==> src/rtl/uart_rx_ctrl.sv <==
// uart_rx_ctrl: 16x-oversampled UART receive sequencer (start/data/stop) with LSB-first byte assembly
module uart_rx_ctrl #(
  parameter int DBIT = 8,
  parameter int SB_TICK = 16
) (
  input  logic       CLK,
  input  logic       reset,
  input  logic       RX,
  input  logic       TICK,
  output logic [7:0] DOUT,
  output logic       RX_DONE,
  output logic       FRAME_ERR
);
  typedef enum logic [1:0] {IDLE, START, DATA, STOP} state_t;
  state_t state;
  logic [4:0] s;
  logic [2:0] n;
  logic [7:0] b;
  logic rx_m, rx_s;
  always_ff @(posedge CLK) begin
    if (reset) begin
      state <= IDLE;
      s <= 5'd0;
      n <= 3'd0;
      b <= 8'd0;
      DOUT <= 8'd0;
      RX_DONE <= 1'b0;
      FRAME_ERR <= 1'b0;
      rx_m <= 1'b1;
      rx_s <= 1'b1;
    end else begin
      rx_m <= RX;
      rx_s <= rx_m;
      RX_DONE <= 1'b0;
      case (state)
        IDLE: if (!rx_s) begin
          state <= START;
          s <= 5'd0;
        end
        START: if (TICK) begin
          if (s == 5'd7) begin
            if (!rx_s) begin
              state <= DATA;
              s <= 5'd0;
              n <= 3'd0;
            end else state <= IDLE;
          end else s <= s + 5'd1;
        end
        DATA: if (TICK) begin
          if (s == 5'd15) begin
            s <= 5'd0;
            b <= {rx_s, b[7:1]};
            if (n == 3'(DBIT - 1)) state <= STOP;
            else n <= n + 3'd1;
          end else s <= s + 5'd1;
        end
        STOP: if (TICK) begin
          if (s == 5'(SB_TICK - 1)) begin
            DOUT <= b >> (8 - DBIT);
            FRAME_ERR <= ~rx_s;
            RX_DONE <= 1'b1;
            state <= IDLE;
          end else s <= s + 5'd1;
        end
        default: state <= IDLE;
      endcase
    end
  end
endmodule
==> config.mk <==
export PLATFORM = asap7
export DESIGN_NAME = uart_rx_ctrl
export DESIGN_NICKNAME = d
export VERILOG_FILES = /design/src/rtl/uart_rx_ctrl.sv
export SDC_FILE = /design/constraint.sdc
export NUM_CORES = 1
export LEC_CHECK = 0
export ABC_AREA = 1
export BUFFER_PORTS_ARGS = -buffer_cell BUFx2_ASAP7_75t_R
export CAP_MARGIN = 30
export CORE_MARGIN = 1.5
export CORE_UTILIZATION = 60
export CORNER = TC
export DETAILED_ROUTE_END_ITERATION = 16
export PLACE_DENSITY = 0.84
export RECOVER_POWER = 100
export SYNTH_ARGS = -nofsm -noshare
export SYNTH_HDL_FRONTEND = slang
export SYNTH_SLANG_ARGS = --single-unit
==> constraint.sdc <==
# times in ps, capacitances in fF
create_clock -name CLK -period 330 [get_ports CLK]
set_clock_uncertainty 5 [all_clocks]
set_input_delay 33 -clock CLK [delete_from_list [all_inputs] [get_ports CLK]]
set_output_delay 33 -clock CLK [all_outputs]
set_load 2 [all_outputs]
### Word-level counts from Yosys, hierarchy flattened

Cells that the tools add are included.

* register bits after elaboration: 30
* input port bits: 4
* output and inout bits: 10
* word-level logic and storage cells: 65

* add/sub/neg operators: 2
* eq/ne operators: 17
* mux-type cells: 26
* bitwise gates (word level): 3
* reductions and logical operators: 8

Operators by type and width (count)
* 2-to-1 mux 5 bit: 7
* != test 2 bit, second input constant: 11
* one-hot mux 5 bit (4 select lines): 1
* 2-to-1 mux 2 bit: 9
* 2-to-1 mux 3 bit: 6
* one-hot mux 2 bit (4 select lines): 1
* AND reduction 8 bit: 1
* AND reduction 7 bit: 1
* one-hot mux 3 bit (2 select lines): 1
* AND reduction 3 bit: 2
* adder 5 x 1 -> 5 bit, second input constant: 1
* equality test 5 x 3 -> 1 bit, second input constant: 1
* equality test 5 x 4 -> 1 bit, second input constant: 1
* equality test 2 bit, second input constant: 2
* AND reduction 4 bit: 1
* adder 3 x 1 -> 3 bit, second input constant: 1
* equality test 3 bit, second input constant: 1
* NOT 1 bit: 3
* OR reduction 3 bit: 1
* equality test 2 x 1 -> 1 bit, second input constant: 1
* zero test 2 bit: 1
* nonzero test 2 bit: 1
* 2-to-1 mux 1 bit: 1

### Depth between registers and ports, before layout

Gate-level depths: netlist of run 1.

* depth after elaboration: 5
* depth in mapped cells: 9

### Least setup slack after synthesis of run 1

OpenSTA, ideal clock, no wires.

* path type: reg2reg
* start: register s[0]
* end: register s[0]
* library setup time: 20.3 ps
* arrival: 241.5 ps
* required time: 304.7 ps
* setup slack: 63.2 ps
* cell stages (with the launch flop): 9
* buffers on the path: 0
* clock period less this slack: 266.8 ps
* cells stage by stage: DFFHQNx1 NOR2x2 NAND2x2 NOR2x2 AOI21x1 INVx4 OAI21x1 NAND2x1 NOR2x2

* word-level cells in the longest chain between the ends: 4

Ends and longest elaborated chain
* start: declaration: line 16 `logic [4:0] s;`
* start signal: assignment: line 47 `end else s <= s + 5'd1;`
* start signal: assignment: line 55 `end else s <= s + 5'd1;`
* start signal: assignment: line 63 `end else s <= s + 5'd1;`
* adder 5 x 1 -> 5 bit, or another cell as far along: line 47, 55, 63
* 2-to-1 mux 5 bit, on equally long branches: line 58, 41, 50
* 2-to-1 mux 5 bit, on equally long branches: line 57, 40, 49
* one-hot mux 5 bit (4 select lines): line 35 `case (state)`

Several ways; a longest one is shown, not always the timed one. The select of a mux whose other input is x is not followed.
A chain may end at the register's enable or synchronous reset.

### Final worst setup path of run 1

* start: register state[1]
* end: register b[2]

* word-level cells in the longest chain between the ends: 2

Ends and longest elaborated chain
* start: declaration: line 15 `state_t state;`
* start signal: assignment: line 22 `state <= IDLE;`
* start signal: assignment: line 37 `state <= START;`
* start signal: assignment: line 43 `state <= DATA;`
* equality test 2 bit: line 35
* AND reduction 3 bit (no source line)
* end signal: assignment: line 52 `b <= {rx_s, b[7:1]};`
* end: declaration: line 18 `logic [7:0] b;`

No other way between the ends.

==> results.cfg, run 1 <==
[critical_path]
required_ps = 363
rrSetupSlack_ps = 34
cp.arrival_ps = 329
cp-end-kind = flop
max_stage_delay_ps = 86
r2r-start = state[1]
path_class = flop to flop
cp_slowest_cell = DFFHQNx1
path_cells = INVx5 > NAND2x1 > INVx1 > AND3x1 > BUFx3 > OAI21x1 > AOI21x1
reg2reg_depth = 7
path_max_fanout = 16
r2r-end = b[2]
critPathLaunchType = flop

[synth]
synthTopCellsByCount = INVx1, AOI21x1, DFFHQNx1
avgSynthCellArea_sq_um = 0.129
postSynth.asyncResetShare = 0
syn_area_sq_um = 25.8
ys.flop_type = DFFHQNx1
synth_cell_types = 27
yosysMostFrequentCell = INVx1
synth_area_leaders = DFFHQNx1, AOI21x1, OAI21x1
yosysSeqAreaShare = 0.340
syn_inst = 200
yosysTopAreaCell = DFFHQNx1
ys_seq_elements = 30
ys_warn_count = 1
synth_nets = 204
synth_top_area_frac = 0.340

[global_route]
grt-ovfl-total = 0
grt_use_total = 0.0604
grt_pass1_vias = 1591
grt_pass1_wl_um = 701
grt_max_degree = 20

[layout]
syn_to_final_growth_pct = 10.3
n_antenna_cell = 0
n_fill_cell = 214
fin_util = 0.700
multi_input_comb_area_sq_um = 14.2
regArea_sq_um = 8.75
final-instance-count-excl-fill = 263
layout.nets = 220
final_layout_size_suffix_gt1_frac = 0.212

[power]
max-vdd-ir-drop_mv = 3.54
power_density_nw_per_um2 = 9250
leakage_uw = 0.0250
power_uw = 263

[clock_network]
cts_buffer_depth = 2
cts_sinks = 30
worstSkewPairLatency_ps = 51
clk_pin_slew_ps = 32
htree_num_levels = 2
post-cts-setup-buffers = 0
root_buffer = BUFx2
cts-buffers-inserted = 5
cts_tree = built

[placed_design]
place_hpwl_um = 302
io_buffers = 13
dp_cells = 254
gp_congestion = 0.494

[timing]
tightest_slew_ps = 126
final_max_slew_viol_count = 0
finalHoldViolCount = 0
max_slew_margin = 0.607
setup_violations = 0
fin_crit_sh = 0.897
post-route-min-period_ps = 296
whs_ps = 5.54
tns_ps = 0
rsz0062_at_grt = no
fmax_ghz = 3.38

[detailed_routing]
drc_errors = 0
antenna_left = 0
wl_um = 391
wl_per_cell_um = 1.49
drtPass1Iterations = 2
vias = 1554
vias_per_cell = 5.91
drt_iter0_markers = 21

[min_path]
hold_class = primary input to flop
hold_path_end = s[2]
min-delay-start = reset
hold_depth = 2

[die]
die_x_um = 9.55
die_y_um = 9.55
floorplan.initialDensity = 0.635
ios = 14
core_area_sq_um = 40.6
rows = 23
dieArea_sq_um = 91.2

[outcome]
status = completed

[job]
drv_cap = 0
stage by stage:
step	setup slack (ps)	instance area [sq um]
after floorplan	63.2	25.8
after global placement	61.8	27.4
after detailed placement	57.7	27.4
after CTS	51.2	28.5
after global routing	21.1	28.4
final	33.9	28.4
layout by cell type (no fill, tap or decap), drive strengths merged, types with 2 or more instances in the layout:
cell type	synthesis	routed
AND3	3	3
AND2	4	4
AO21	5	5
XNOR2	2	2
BUF	9	26
XOR2	2	2
DFFHQN	30	30
NOR2	17	17
NAND3	9	9
NAND2	16	16
INV	36	36
OAI21	29	29
AOI21	30	30
OR2	2	2
flip-flops by register name (all words and copies together) (netlist names):
name / flops
rx_m: 1
state: 2
b: 8
FRAME_ERR: 1
DOUT: 8
RX_DONE: 1
rx_s: 1
s: 5
n: 3
area by class of cell:
cell class              instances  share of cell area
inverters                      36              0.0595
flip-flops and latches         30               0.308
multi-input cells             125               0.499
clock buffers                   8              0.0395
repair buffers                 18              0.0467
well taps                      46              0.0472
metal layers:
layer	up-vias	GRT usage	wire length [um]
M7	-	0	0
M5	0	0.0208	12
M6	0	0	0
M3	49	0.125	207
M1	671	-	-
M2	821	0.125	144
M4	13	0.0214	26
cell families after synthesis:
family,Yosys count,synth area share
buf+inv,45,0.108
xor+xnor,4,0.0249
compound gates,68,0.308
flops,30,0.340
simple gates,53,0.220
worst max path at each step:
stage | from | end | slack (ps) | cells after the start
floorplan | s[0] | s[0] | 63 | 8
global placement | state[1] | n[2] | 62 | 7
detailed placement | s[0] | n[0] | 58 | 7
CTS | s[0] | n[0] | 51 | 7
global route | state[1] | b[2] | 21 | 7
finish | state[1] | b[2] | 34 | 7
power by group:
group | internal (uW) | switching, uW | total (uW)
logic | 14.2 | 30.8 | 45.0
registers | 110 | 3.93 | 114
clock network | 63.5 | 40.2 | 104
total | 188 | 75.0 | 263
timing repair:
action,CTS,global route
endpoints found under the hold margin,1,0
gates resized for setup,0,0
hold buffers,1,0
critical path, delay by kind of cell, from the launching register on:
kind / cells / cell delay, ps
simple gates: 2 / 58
flops: 1 / 86
buf+inv: 3 / 95
compound gates: 2 / 36
(Power assumes the default switching activity.)
==> inputs of run 2 (changes only) <==
--- a/config.mk
+++ b/config.mk
@@ -6,7 +6,7 @@
 export NUM_CORES = 1
 export LEC_CHECK = 0
 export ABC_AREA = 1
-export BUFFER_PORTS_ARGS = -buffer_cell BUFx2_ASAP7_75t_R
+export BUFFER_PORTS_ARGS = -buffer_cell BUFx4_ASAP7_75t_R
 export CAP_MARGIN = 30
 export CORE_MARGIN = 1.5
 export CORE_UTILIZATION = 60
==> run 2 against run 1 <==
Against the previous run: maximum frequency rose by 0.49%; register-to-register slack barely moved; critical endpoint is now n[1]; non-clock buffer count rose by 1; setup slack improved by 1.4 ps; largest cell class unchanged; worst hold slack improved by 3.4 ps; cell area rose by 1.1%; routed wire length fell by 2.8%; total power fell by 0.42%; combinational power barely moved.
==> results.cfg, run 2 (same netlist as run 1, synthesis figures left out) <==
[global_route]
grt_use_total = 0.0565
grt_max_degree = 18
grt_pass1_vias = 1530
grt-ovfl-total = 0
grt_pass1_wl_um = 668

[layout]
fin_area_sq_um = 28.7
syn_to_final_growth_pct = 11.5
final_layout_size_suffix_gt1_frac = 0.211
n_antenna_cell = 0
top_regs = DOUT (8), b (8), s (5)
final-instance-count-excl-fill = 264
regArea_sq_um = 8.75
n_fill_cell = 209
fin_util = 0.708
multi_input_comb_area_sq_um = 14.1
layout.nets = 221
final_common_cell = INVx1
layout_common_cells = INVx1, DFFHQNx1, AOI21x1

[power]
combPwrFrac = 0.172
seqPwrFrac = 0.435
max-vdd-ir-drop_mv = 3.75
p_clk_frac = 0.393
swShare = 0.282
power_density_nw_per_um2 = 9110
p_int_uw = 188
p_switching_uw = 73.7
leakage_uw = 0.0262

[timing]
rsz0062_at_grt = no
max_slew_margin = 0.650
tightest_slew_ps = 112
setup_violations = 0
whs_ps = 8.94
fmax_ghz = 3.39
fin_crit_sh = 0.893
tns_ps = 0
final_max_slew_viol_count = 0
post-route-min-period_ps = 295
finalHoldViolCount = 0

[detailed_routing]
vias_per_cell = 6.05
wl_um = 380
drt_iter0_markers = 10
drtPass1Iterations = 3
antenna_left = 0
wl_per_cell_um = 1.44
drc_errors = 0
vias = 1596

[die]
ios = 14
die_x_um = 9.55
core_area_sq_um = 40.6
rows = 23
floorplan.initialDensity = 0.635
dieArea_sq_um = 91.2
die_y_um = 9.55

[critical_path]
cp-end-kind = flop
startpoint = s[0]
path_class = flop to flop
critPathLaunchType = flop
r2r-end = n[1]
path_max_fanout = 5
rrSetupSlack_ps = 35
reg2reg_depth = 7
cp_slowest_cell = DFFHQNx1
max_stage_delay_ps = 74
r2r-start = s[0]
path_common_cell = OAI21x1
cp.arrival_ps = 326
path_cells = NOR2x1 > AND2x2 > NAND2x1 > OAI21x1 > INVx1 > OAI21x1 > AOI21x1
endpoint = n[1]
required_ps = 361

[placed_design]
place_hpwl_um = 303
post_dp_cell_area_sq_um = 27.8
gp_congestion = 0.491
dp_cells = 255
io_buffers = 13

[clock_network]
htree_num_levels = 2
cts-buffers-inserted = 5
cts_buffer_depth = 2
root_buffer = BUFx2
cts_sinks = 30
cts_tree = built
worstSkewPairLatency_ps = 51
clk_pin_slew_ps = 31

[outcome]
status = completed

[min_path]
hold_class = primary input to flop

[job]
drv_cap = 0
-- run 2: changes by cell type in the layout (fill, tap and decap cells not counted), sizes merged --
cell	before	now
BUF	26	27
-- run 2: critical path: cells and delay by family (launching register included) --
family	cells	cell delay [ps]
flip-flops	1	74
AO/OA/AOI/OAI	3	59
buffers and inverters	1	34
AND/OR/NAND/NOR	3	105
-- run 2: worst min path at each step --
stage | from | endpoint | slack (ps) | cells past startpoint
floorplan | RX | rx_m | 38 | 1
global placement | rx_m | rx_s | 41 | 1
detailed placement | rx_m | rx_s | 41 | 1
CTS | RX | rx_m | 1 | 2
global route | reset | n[2] | 9 | 2
finish | reset | n[2] | 9 | 2
-- run 2: metrics by stage --
stage          power (uW)  worst slack (ps)
2_1_floorplan         160              63.2
3_3_place_gp          164              53.1
3_5_place_dp          164              46.2
4_1_cts               264              45.0
5_1_grt               268              25.5
6_report              262              35.4
-- run 2: power groups by stage --
stage	combinational, uW	clock, uW	sequential [uW]
2_1_floorplan	41.5	0	118
3_3_place_gp	44.8	0	119
3_5_place_dp	45.3	0	119
4_1_cts	45.3	104	114
5_1_grt	47.0	107	114
6_report	45.0	103	114
-- run 2: final cells by class --
cell class	instances	share of cell area
Clock buffer	8	0.0391
Sequential cell	30	0.304
Timing Repair Buffer	19	0.0609
Multi-Input combinational cell	125	0.490
Inverter	36	0.0594
Tap cell	46	0.0467
-- run 2: timing repair --
item / 4_1_cts / 5_1_grt
hold buffers: 0 / 1
hold endpoints to repair: 0 / 1
resized for setup: 0 / 0
setup buffers: 0 / 0
-- run 2: layer usage --
metal | up-vias | global-route usage | wire, um | share of wire
M5 | 0 | 0.0132 | 7 | 0.018
M1 | 673 | - | - | -
M3 | 56 | 0.114 | 194 | 0.51
M6 | 0 | 0 | 0 | 0
M7 | - | 0 | 0 | 0
M2 | 857 | 0.123 | 144 | 0.38
M4 | 10 | 0.0237 | 34 | 0.089
==> inputs of run 3 (changes only) <==
--- a/config.mk
+++ b/config.mk
@@ -5,14 +5,13 @@
 export SDC_FILE = /design/constraint.sdc
 export NUM_CORES = 1
 export LEC_CHECK = 0
-export ABC_AREA = 1
 export BUFFER_PORTS_ARGS = -buffer_cell BUFx4_ASAP7_75t_R
-export CAP_MARGIN = 30
+export CAP_MARGIN = 20
 export CORE_MARGIN = 1.5
-export CORE_UTILIZATION = 60
+export CORE_UTILIZATION = 53
 export CORNER = TC
 export DETAILED_ROUTE_END_ITERATION = 16
-export PLACE_DENSITY = 0.84
+export PLACE_DENSITY = 0.79
 export RECOVER_POWER = 100
 export SYNTH_ARGS = -nofsm -noshare
 export SYNTH_HDL_FRONTEND = slang
==> constraint.sdc (replaced) <==
# times in ps, capacitances in fF
create_clock -name CLK -period 245 [get_ports CLK]
set_clock_uncertainty 5 [all_clocks]
set_input_delay 24.5 -clock CLK [delete_from_list [all_inputs] [get_ports CLK]]
set_output_delay 24.5 -clock CLK [all_outputs]
set_load 2 [all_outputs]
==> run 3 against run 2 <==
Against the previous run: die area grew 0.10%; utilization grew 1.9 points; final cell count grew 5.3%; cell area grew 2.6%; worst hold slack lost 3.1 ps; count of clock-buffer cells in the layout shrank 1; flip-flop and latch count is the same; the run now ends with setup timing unresolved; combinational power shrank 35%; global-route usage grew 0.96 points; sequential power grew 29%; synthesized area shrank 12%.
==> results.cfg, run 3 <==
[outcome]
status = complete, but fails checks
violations = setup timing

[layout]
top_regs = DOUT (8), b (8), s (5)
fin_area_sq_um = 29.5
final_common_cell = BUFx3
layout_common_cells = BUFx3, DFFHQNx1, INVx1
n_antenna_cell = 0
n_fill_cell = 202
final-instance-count-excl-fill = 278
final_layout_size_suffix_gt1_frac = 0.470
layout.nets = 236
syn_to_final_growth_pct = 29.4

[clock_network]
cts_tree = built
cts-buffers-inserted = 5
clk_pin_slew_ps = 28
worstSkewPairLatency_ps = 50
cts_buffer_depth = 2
cts_sinks = 30
htree_num_levels = 2
root_buffer = BUFx2

[global_route]
top_usage_layer = M2
grt_pass1_vias = 1715
use_m3 = 0.132
m4_usage = 0.0251
groute.layer.m2.usage = 0.142
grt_pass1_wl_um = 756
grt_use_total = 0.0660
grt_max_degree = 24
grt-ovfl-total = 0

[die]
core_area_sq_um = 40.6
floorplan.initialDensity = 0.562
dieArea_sq_um = 91.3
rows = 23
ios = 14
die_y_um = 9.56
die_x_um = 9.56

[timing]
finalHoldViolCount = 0
final_max_slew_viol_count = 0
setup_violations = 25
timing.final.ws_setup_ps = -16.8
tightest_slew_ps = 140
fin_crit_sh = 1.07
fmax_ghz = 3.82
max_slew_margin = 0.563
post-route-min-period_ps = 262
rsz0062_at_grt = yes

[synth]
avgSynthCellArea_sq_um = 0.126
ys.flop_type = DFFHQNx1
yosysMostFrequentCell = DFFHQNx1
syn_area_sq_um = 22.8
syn_inst = 181
synth_nets = 185
ys_warn_count = 1
synthTopCellsByCount = DFFHQNx1, INVx1, NAND2x1
synth_cell_types = 28
synth_area_leaders = DFFHQNx1, OA211x2, NAND2x1
yosysSeqAreaShare = 0.384
yosysTopAreaCell = DFFHQNx1
synth_top_area_frac = 0.384
ys_seq_elements = 30
postSynth.asyncResetShare = 0

[detailed_routing]
wl_um = 466
drc_errors = 0
route.m3.wl_um = 233
vias_per_cell = 6.59
vias = 1833
m2Wirelength_um = 169
drtPass1Iterations = 4
drt_iter0_markers = 67
wl_per_cell_um = 1.68
routed-wl-m4_um = 49
antenna_left = 0

[placed_design]
gp_congestion = 0.526
place_hpwl_um = 335
dp_cells = 260
post_dp_cell_area_sq_um = 27.4
io_buffers = 13

[min_path]
hold_class = primary input to flop
hold_depth = 3

[power]
max-vdd-ir-drop_mv = 3.66
leakage_uw = 0.0340
combPwrFrac = 0.104
swShare = 0.231
p_int_uw = 215
p_clk_frac = 0.370
p_switching_uw = 64.3
seqPwrFrac = 0.526
power_density_nw_per_um2 = 9460

[critical_path]
r2r-start = s[3]
rrSetupSlack_ps = -17
r2r-end = b[7]
critPathLaunchType = flop
path_class = flop to flop
endpoint = b[7]
cp-end-kind = flop
cp.arrival_ps = 295
required_ps = 278
path_max_fanout = 8
reg2reg_depth = 5
startpoint = s[3]

[job]
drv_cap = 0
run 3: stage by stage:
stage               power [uW]  utilization  setup TNS, ps  hold slack, ps  setup slack, ps
finish                     279        0.727           -228            5.83            -16.8
global route               286        0.727           -310            3.74            -20.7
CTS                        276        0.713           -197            3.75            -13.8
detailed placement         177        0.676           -334            41.4            -21.0
global placement           176        0.676           -232            40.9            -16.1
floorplan                  169            -           -361            29.6            -25.8
run 3: critical path, stage by stage, from the launching register on:
cell,delay [ps]
DFFHQNx1,62
BUFx3,27
OR5x1,50
OR4x2,60
NAND2x1,16
OA211x2,28
run 3: worst min path at each step:
stage | start | end
floorplan | RX | rx_m
global placement | rx_m | rx_s
detailed placement | rx_m | rx_s
CTS | reset | n[2]
global route | reset | s[3]
finish | reset | n[2]
run 3: what timing repair did:
action,CTS,global route
cloned,1,0
setup buffers,4,4
pin swaps,12,14
hold buffers,2,0
setup endpoints to repair,25,28
endpoints found under the hold margin,6,0
resized for setup,7,7
run 3: layout make-up:
cell class / instances / area (sq um) / area share
Clock buffer: 7 / 0.773 / 0.0262
Inverter: 27 / 1.25 / 0.0425
Multi-Input combinational cell: 111 / 11.8 / 0.401
Sequential cell: 30 / 8.75 / 0.297
Timing Repair Buffer: 57 / 5.55 / 0.188
Tap cell: 46 / 1.34 / 0.0455
run 3: cell families (layout without fill, tap and decap cells):
group	Yosys count	count (layout)	share of synthesized area
and+or+nand+nor	65	65	0.271
DFF	30	30	0.384
AOI/OAI and AO/OA	44	44	0.224
xor gates and xnor gates	2	2	0.0141
buffers and inverters	40	91	0.107
run 3: power groups by stage:
stage	clock network (uW)	logic [uW]	registers [uW]
4_1_cts	104	25.0	147
3_5_place_dp	0	23.6	153
5_1_grt	109	30.1	147
2_1_floorplan	0	16.1	153
3_3_place_gp	0	23.4	153
6_report	103	29.1	147
run 3: routing by layer:
metal | vias to the layer above | part of all wire
M1 | 727 | -
M2 | 961 | 0.36
M3 | 127 | 0.50
M4 | 18 | 0.11
M5 | 0 | 0.028
M6 | 0 | 0
M7 | - | 0
